File: src/rtl/burst_seq_gen.sv
// ----------------------------------------------------------------------------
// Module   : burst_seq_gen
// Brief    : Burst source; emits incrementing data beats at a fixed address,
//            throttled by enable, and pulses done after the last beat.
//            Optional macro BURST_SVA_EN compiles in stream-property assertions.
// Revision : 1.0 - initial release
// ----------------------------------------------------------------------------
`default_nettype none

module burst_seq_gen #(
  parameter int DW   = 8,
  parameter int AW   = 8,
  parameter int LENW = 4
) (
  input  logic            clk,
  input  logic            reset,
  input  logic            req,
  input  logic [AW-1:0]   req_addr,
  input  logic [DW-1:0]   req_seed,
  input  logic [LENW-1:0] req_len,
  input  logic            enable,
  output logic            valid,
  output logic [DW-1:0]   data,
  output logic [AW-1:0]   addr,
  output logic            busy,
  output logic            done
);

  typedef enum logic [2:0] {
    IDLE  = 3'b001,
    BURST = 3'b010,
    DONE  = 3'b100
  } state_t;

  localparam logic [DW-1:0]   c_data_one = {{(DW-1){1'b0}}, 1'b1};
  localparam logic [LENW-1:0] c_len_one  = {{(LENW-1){1'b0}}, 1'b1};

  state_t          state_q, state_d;
  logic            valid_q, valid_d;
  logic [DW-1:0]   data_q, data_d;
  logic [AW-1:0]   addr_q, addr_d;
  logic            busy_q, busy_d;
  logic            done_q, done_d;
  logic [LENW-1:0] remaining_q, remaining_d;
  logic            first_q, first_d;

  always_ff @(posedge clk or posedge reset) begin
    if (reset) begin
      state_q     <= IDLE;
      valid_q     <= 1'b0;
      data_q      <= '0;
      addr_q      <= '0;
      busy_q      <= 1'b0;
      done_q      <= 1'b0;
      remaining_q <= '0;
      first_q     <= 1'b0;
    end else begin
      state_q     <= state_d;
      valid_q     <= valid_d;
      data_q      <= data_d;
      addr_q      <= addr_d;
      busy_q      <= busy_d;
      done_q      <= done_d;
      remaining_q <= remaining_d;
      first_q     <= first_d;
    end
  end

  always_comb begin
    state_d     = state_q;
    valid_d     = 1'b0;
    data_d      = data_q;
    addr_d      = addr_q;
    busy_d      = busy_q;
    done_d      = 1'b0;
    remaining_d = remaining_q;
    first_d     = first_q;

    unique case (state_q)
      IDLE: begin
        busy_d = 1'b0;
        if (req) begin
          addr_d      = req_addr;
          data_d      = req_seed;
          remaining_d = req_len;
          first_d     = 1'b1;
          busy_d      = 1'b1;
          state_d     = BURST;
        end
      end
      BURST: begin
        if (enable) begin
          valid_d = 1'b1;
          first_d = 1'b0;
          // The seed was loaded at accept, so only later beats increment.
          if (!first_q) begin
            data_d = data_q + c_data_one;
          end
          if (remaining_q == '0) begin
            busy_d  = 1'b0;
            state_d = DONE;
          end else begin
            remaining_d = remaining_q - c_len_one;
          end
        end
      end
      DONE: begin
        // Two cycles here: the first raises done, the second drops it.
        if (!done_q) begin
          done_d = 1'b1;
        end else begin
          state_d = IDLE;
        end
      end
      default: begin
        state_d = IDLE;
        busy_d  = 1'b0;
      end
    endcase
  end

  assign valid = valid_q;
  assign data  = data_q;
  assign addr  = addr_q;
  assign busy  = busy_q;
  assign done  = done_q;

`ifdef BURST_SVA_EN
  logic [DW-1:0] sva_last_data_q;
  logic          sva_seen_q;

  always_ff @(posedge clk or posedge reset) begin
    if (reset) begin
      sva_last_data_q <= '0;
      sva_seen_q      <= 1'b0;
    end else if (state_q == IDLE) begin
      sva_seen_q <= 1'b0;
    end else if (valid_q) begin
      sva_last_data_q <= data_q;
      sva_seen_q      <= 1'b1;
    end
  end

  a_busy_from_req: assert property (@(posedge clk) disable iff (reset)
    $rose(busy_q) |-> $past(req && (state_q == IDLE)));
  a_addr_stable: assert property (@(posedge clk) disable iff (reset)
    (busy_q && $past(busy_q)) |-> $stable(addr_q));
  a_data_incr: assert property (@(posedge clk) disable iff (reset)
    (valid_q && sva_seen_q) |-> (data_q == sva_last_data_q + c_data_one));
  a_onehot: assert property (@(posedge clk) disable iff (reset)
    $onehot(state_q));
  a_no_x: assert property (@(posedge clk) disable iff (reset)
    !$isunknown({valid_q, busy_q, done_q, data_q, addr_q}));
  a_done_after_busy: assert property (@(posedge clk) disable iff (reset)
    $fell(busy_q) |-> ##1 done_q);
  a_done_not_valid: assert property (@(posedge clk) disable iff (reset)
    done_q |-> !valid_q);
`endif

endmodule

`default_nettype wire

File: config.mk
export PLATFORM = asap7
export DESIGN_NAME = burst_seq_gen
export DESIGN_NICKNAME = d
export VERILOG_FILES = /design/src/rtl/burst_seq_gen.sv
export SDC_FILE = /design/constraint.sdc
export NUM_CORES = 1
export LEC_CHECK = 0
export BUFFER_PORTS_ARGS = -buffer_cell BUFx2_ASAP7_75t_R
export CORE_UTILIZATION = 42
export CORNER = TC
export CTS_CLUSTER_SIZE = 8
export DETAILED_ROUTE_END_ITERATION = 10
export HOLD_SLACK_MARGIN = 8.0
export PLACE_DENSITY_LB_ADDON = 0.05
export SETUP_SLACK_MARGIN = 50.0
export SLEW_MARGIN = 20
export SYNTH_ARGS = -nofsm -noshare
export SYNTH_HDL_FRONTEND = slang
export SYNTH_SLANG_ARGS = --single-unit
File: constraint.sdc
# times in ps, capacitances in fF
create_clock -name clk -period 235 [get_ports clk]
set_clock_uncertainty 20 [all_clocks]
set_input_delay 47 -clock clk [delete_from_list [all_inputs] [get_ports clk]]
set_output_delay 47 -clock clk [all_outputs]
set_load 2 [all_outputs]
==> results of run 1 <==
cell families (layout without fill, tap and decap cells):
logic type             Yosys count  in the layout
buffers and inverters           42            176
DFF                             27             27
and+or+nand+nor                 42             43
other                            1             27
AOI/OAI and AO/OA               52             52
timing repair:
action / in CTS / in global routing
setup buffers: 26 / 10
pin swaps: 14 / 14
hold buffers: 22 / 1
cloned: 2 / 0
resized for setup: 35 / 13
endpoints found under the setup margin: 46 / 46
hold endpoints to repair: 44 / 1
metal layers:
metal | wire length, um | up-vias | global-route usage
M3 | 327 | 121 | 0.187
M1 | - | 887 | -
M7 | 0 | - | 0
M6 | 0 | 0 | 0
M2 | 230 | 1238 | 0.187
M5 | 15 | 0 | 0.0224
M4 | 43 | 22 | 0.0191
power groups by stage:
stage                     sequential (uW)  clock [uW]  combinational [uW]
after detailed placement              261           0                 454
after CTS                             254        59.3                 584
final                                 254        58.1                 630
after global routing                  257        62.6                 654
after floorplan                       265           0                 286
after global placement                259           0                 451
final cells by class:
class / instances / area (um^2) / share of cell area
tie: 27 / 1.18 / 0.0311
timing repair buffer: 140 / 12.3 / 0.322
clock buffer: 4 / 0.292 / 0.00767
inverter: 32 / 1.56 / 0.0410
sequential: 27 / 10.2 / 0.269
tap: 54 / 1.57 / 0.0414
multi-input combinational: 95 / 10.9 / 0.287
critical path: stages (launching register included):
cell and delay (ps):
DFFASRHQNx1 76, BUFx3 29, OR4x2 57, BUFx6f 27, AO221x1 30, AO22x1 26
sequential cells by signal (all words and copies together), names as in the netlist:
| name | cells |
|---|---|
| addr | 8 |
| busy | 1 |
| first_q | 1 |
| data | 8 |
| done | 1 |
| state_q | 3 |
| valid | 1 |
| remaining_q | 4 |
cell usage in the layout, fill, tap and decap left out, drive strengths merged, types with 3 or more instances in the layout:
master,instances
AO22,7
INV,32
NAND2,4
DFFASRHQN,27
AO221,8
AOI21,3
OA21,11
TIEHI,27
AOI22,5
OR2,10
BUF,144
OR4,5
OR5,7
AO21,9
OAI21,3
AND4,6
OR3,4
metrics by stage:
stage	hold WS, ps	utilization	TNS, ps	cells
after global placement	49.3	0.587	-464	314
after CTS	8.07	0.681	-613	368
after global routing	9.73	0.710	-780	379
after floorplan	35.1	-	-364	190
after detailed placement	49.1	0.587	-503	314
final	8.96	0.710	-657	379
worst max path at each step:
stage                           endpoint        from  cells past startpoint  slack [ps]
after detailed placement  remaining_q[1]  state_q[2]                      5         -35
after floorplan                  data[3]  state_q[1]                      5         -35
after global routing      remaining_q[1]  state_q[1]                      5         -37
final                            data[5]  state_q[1]                      5         -33
after global placement    remaining_q[2]  state_q[2]                      5         -32
after CTS                 remaining_q[2]  state_q[1]                      5         -33
synth_stat cells, drive strengths merged:
cell	instances	area (um^2)
OR3	4	0.350
TIEHI	1	0.0437
AO22	7	0.919
OA21	11	1.12
OAI21	3	0.350
INV	32	1.44
NOR2	1	0.0875
BUF	10	0.889
AOI221	1	0.204
AOI211	1	0.175
AND2	2	0.175
AOI21	3	0.350
OR4	4	0.423
AO32	1	0.117
NAND2	4	0.350
AND3	2	0.175
AO21	9	0.787
AO221	8	1.17
OR2	10	0.875
OA211	1	0.117
AOI22	5	0.729
DFFASRHQN	27	10.2
AND4	6	0.612
OR5	7	0.816
OAI22	2	0.292
AND5	2	0.233
==> results_dict.tcl, run 1 <==
set metrics [dict create \
    cp.required_ps 265 \
    yosys.area_share.xor_xnor 0 \
    totalPowerFinal_uw 942 \
    clock_tree_from_tritoncts "done" \
    synthCells 164 \
    synth_comb_area_leader "compound AO/OA/AOI/OAI gates" \
    via_count 2268 \
    vdd_drop_max_mv 5.38 \
    power_frac_seq 0.270 \
    least_margin_pin_slew_ps 51.0 \
    synth-compound-area-share 0.275 \
    antennaDiodeCount 0 \
    hold_viol 0 \
    grt_pass1_vias 2142 \
    pwr_density_cell_nw_per_um2 24800 \
    drtPass1Iterations 3 \
    clkPwrFrac 0.062 \
    total_switching_power_uw 344 \
    wl_per_cell_um 1.63 \
    setup_slack_ps -33.1 \
    cp_max_fo 7 \
    design.final.nets 350 \
    cts_inserted_buffers 3 \
    clk_transition_reported_paths_ps 47 \
    cell_internal_pwr_uw 598 \
    groute.usage.overall 0.0861 \
    grt.overflow.total 0 \
    worst-r2r-setup-slack_ps -33 \
    maxCapViolCount 0 \
    r2r_cells 5 \
    core_area_um2 53.5 \
    drive_gt1_frac 0.572 \
    cp-end-kind "register" \
    vias_per_cell 5.98 \
    critical_path_arrival_ps 298 \
    grt_max_degree 15 \
    die-height_um 9.41 \
    p_comb_frac 0.669 \
    synth.lib_cells_used.distinct 31 \
    setup-violations-final 30 \
    flow.area_growth_from_synthesis_pct 65.1 \
    total_of_fill_cells_in_the_finished_design 290 \
    rsz0062_at_grt "yes" \
    clock_latency_at_the_later_pin_of_the_worst_skew_pair_ps 52 \
    floorplan.die_area_um2 88.5 \
    placement.cell_area_um2 31.4 \
    dp_slack_ps -35.1 \
    dpl.hpwl_um 424 \
    totalWireLength_um 617 \
    post_synth_instance_area_um2 23.0 \
    worst-setup-path-type "reg2reg" \
    leakagePower_uw 0.0324 \
    cp-start-kind "register" \
    report.final.slew_viol_count 0 \
    post_synth_and_or_nand_nor_area_fraction 0.178 \
    synth_fa_ha_area_frac 0 \
    relSlewSlack 0.841 \
    achievable-frequency_mhz 3730 \
    switching_share 0.365 \
    synth.ff_latch_count 27 \
    post-route-cell-area_um2 38.0 \
    final_min_period_over_clock_period 1.14 \
    regToRegEndpoint "data[5]" \
    worst_hold_path_type "in2async" \
    post_route_antenna_net_violation_count 0 \
    numPortBuffers 42 \
    detailedRoute.firstIterationViolations 51 \
    maximum_count_of_clock_buffers_along_a_single_path 2 \
    finalCriticalPeriod_ps 268 \
    ctsRootBufferMaster "BUFx2" \
    detail_route.drc_violations 0 \
    floorplan.io_pins 43 \
    horizontal_extent_of_the_die_um 9.41 \
    grt_first_pass_wirelength_um 974 \
    avgSynthCellArea_um2 0.140 \
    violations "setup timing" \
    gpl.final_weighted_congestion 0.514 \
    cts_max_level 1 \
    effective_utilization_at_floorplan 0.430 \
    yosys_warnings 1 \
    yosysSeqAreaShare 0.444 \
    result_of_the_run "finished, violations left" \
    clock_tree_sinks 27 \
    reg2reg_from "state_q[1]" \
    placement_rows 27 \
]
Power figures use the tool's default switching activity.
==> run 2: changes to the inputs <==
==> constraint.sdc (replaced) <==
# times in ps, capacitances in fF
create_clock -name clk -period 255 [get_ports clk]
set_clock_uncertainty 20 [all_clocks]
set_input_delay 51 -clock clk [delete_from_list [all_inputs] [get_ports clk]]
set_output_delay 51 -clock clk [all_outputs]
set_load 2 [all_outputs]
==> run 2 against run 1 <==
The run still ends with setup timing unresolved. Wire length down 3.4%. Via count decreased by 4.3%. Global-route usage is 0.25 points lower. Maximum frequency fell by 0.47%. Combinational power is 12% lower. Final area fell by 2.5%. Register-to-register slack better by 19 ps. Non-clock buffer count fell by 13. Sequential share of layout area increased by 0.70 points. Critical path type unchanged. Critical path depth increased by 1.
==> results_dict.tcl, run 2 (synthesized netlist as in run 1, its figures left out) <==
set metrics [dict create \
    result_of_the_run "finished, violations left" \
    violations "setup timing" \
    drive_gt1_frac 0.545 \
    vdd_drop_max_mv 4.31 \
    leakagePower_uw 0.0315 \
    floorplan.die_area_um2 88.5 \
    cp.required_ps 269 \
    post_route_antenna_net_violation_count 0 \
    switching_share 0.368 \
    place.detailed.instances 309 \
    layout_commonest_cell "BUFx3" \
    least_margin_pin_slew_ps 87.4 \
    maximum_count_of_clock_buffers_along_a_single_path 2 \
    numPortBuffers 42 \
    setup-violations-final 18 \
    gpl.final_weighted_congestion 0.536 \
    critical_path_arrival_ps 283 \
    core_area_um2 53.5 \
    antennaDiodeCount 0 \
    cell_internal_pwr_uw 532 \
    worst_hold_path_type "in2reg" \
    post-route-cell-area_um2 37.1 \
    totalWireLength_um 596 \
    grt.overflow.total 0 \
    final_min_period_over_clock_period 1.06 \
    horizontal_extent_of_the_die_um 9.41 \
    power_frac_seq 0.277 \
    flow.area_growth_from_synthesis_pct 60.9 \
    wl_per_cell_um 1.63 \
    clk_transition_reported_paths_ps 45 \
    layout.cells.most_common_list "BUFx3 (71), BUFx2 (44), DFFASRHQNx1 (27), TIEHIx1 (27), INVx1 (24)" \
    effective_utilization_at_floorplan 0.430 \
    setup_slack_ps -14.3 \
    clock_tree_sinks 27 \
    totalPowerFinal_uw 843 \
    maxCapViolCount 0 \
    clock_tree_from_tritoncts "done" \
    pwr_density_cell_nw_per_um2 22700 \
    multi_input_comb_area_um2 10.8 \
    clkPwrFrac 0.062 \
    vias_per_cell 5.93 \
    report.final.slew_viol_count 0 \
    grt_pass1_vias 2169 \
    cts_max_level 1 \
    die-height_um 9.41 \
    placement.cell_area_um2 31.1 \
    achievable-frequency_mhz 3710 \
    total_of_fill_cells_in_the_finished_design 281 \
    groute.usage.overall 0.0836 \
    hold_viol 0 \
    grt_max_degree 15 \
    drtPass1Iterations 7 \
    area.sequential_um2 10.2 \
    ctsRootBufferMaster "BUFx2" \
    cp_max_fo 7 \
    placement_rows 27 \
    grt_first_pass_wirelength_um 947 \
    dp_slack_ps -13.3 \
    cp-end-kind "register" \
    relSlewSlack 0.727 \
    dpl.hpwl_um 429 \
    final_util 0.692 \
    p_comb_frac 0.661 \
    worst-setup-path-type "reg2reg" \
    clock_latency_at_the_later_pin_of_the_worst_skew_pair_ps 51 \
    detailedRoute.firstIterationViolations 46 \
    cts_inserted_buffers 3 \
    detail_route.drc_violations 0 \
    total_switching_power_uw 310 \
    finish.cell_count_without_fillers 366 \
    via_count 2171 \
    design.final.nets 337 \
    cp-start-kind "register" \
    floorplan.io_pins 43 \
    finalCriticalPeriod_ps 269 \
    rsz0062_at_grt "yes" \
]
## run 2: cell count changes in the layout (fill, tap and decap cells not counted), moves of 2 or more
cell,change
BUFx2,-7
BUFx3,-10
AND3x4,-2
BUFx6f,+4
## run 2: final timing paths
path,from,to,slack (ps),cells after the start
setup reg to reg,state_q[1],data[5],-14,6
hold reg to reg,addr[5],addr[5],50,2
max in group asynchronous,reset,data[6],117,5
setup / recovery,state_q[1],data[5],-14,6
hold / removal,req_len[1],remaining_q[1],12,4
min in group asynchronous,reset,remaining_q[1],24,4
## run 2: critical path, stage by stage (launching register included)
cell,delay (ps)
DFFASRHQNx1,83
INVx2,22
BUFx6f,20
AND4x1,35
BUFx3,27
AO221x1,22
AO22x1,24
## run 2: layout make-up
cell class                 count  share of cell area
multi-input combinational     95               0.291
tie                           27              0.0319
timing repair buffer         127               0.309
sequential                    27               0.276
tap                           54              0.0425
inverter                      32              0.0417
clock buffer                   4             0.00787
## run 2: what timing repair did
item	CTS	global route
setup endpoints to repair	45	45
pin swaps	11	5
setup buffers	28	6
hold buffers	15	2
hold endpoints to repair	21	2
cloned	2	0
gates resized for setup	35	7
## run 2: layer usage
metal  wire, um  GRT usage  part of all wire
M3          305      0.185              0.51
M2          223      0.174              0.37
M4           50     0.0210             0.084
M6            0          0                 0
M5           17     0.0214             0.029
M7            0          0                 0
## run 2: power groups by stage
stage / Combinational [uW] / Clock, uW / Sequential [uW]
floorplan: 264 / 0 / 244
global placement: 398 / 0 / 241
detailed placement: 401 / 0 / 242
CTS: 530 / 53.6 / 233
global route: 579 / 56.8 / 236
finish: 557 / 52.2 / 233
## run 2: per-stage QoR
step	hold slack, ps	TNS (ps)
floorplan	39.1	-75.5
global placement	52.1	-40.3
detailed placement	52.1	-139
CTS	8.06	-79.1
global route	9.54	-291
finish	11.8	-130
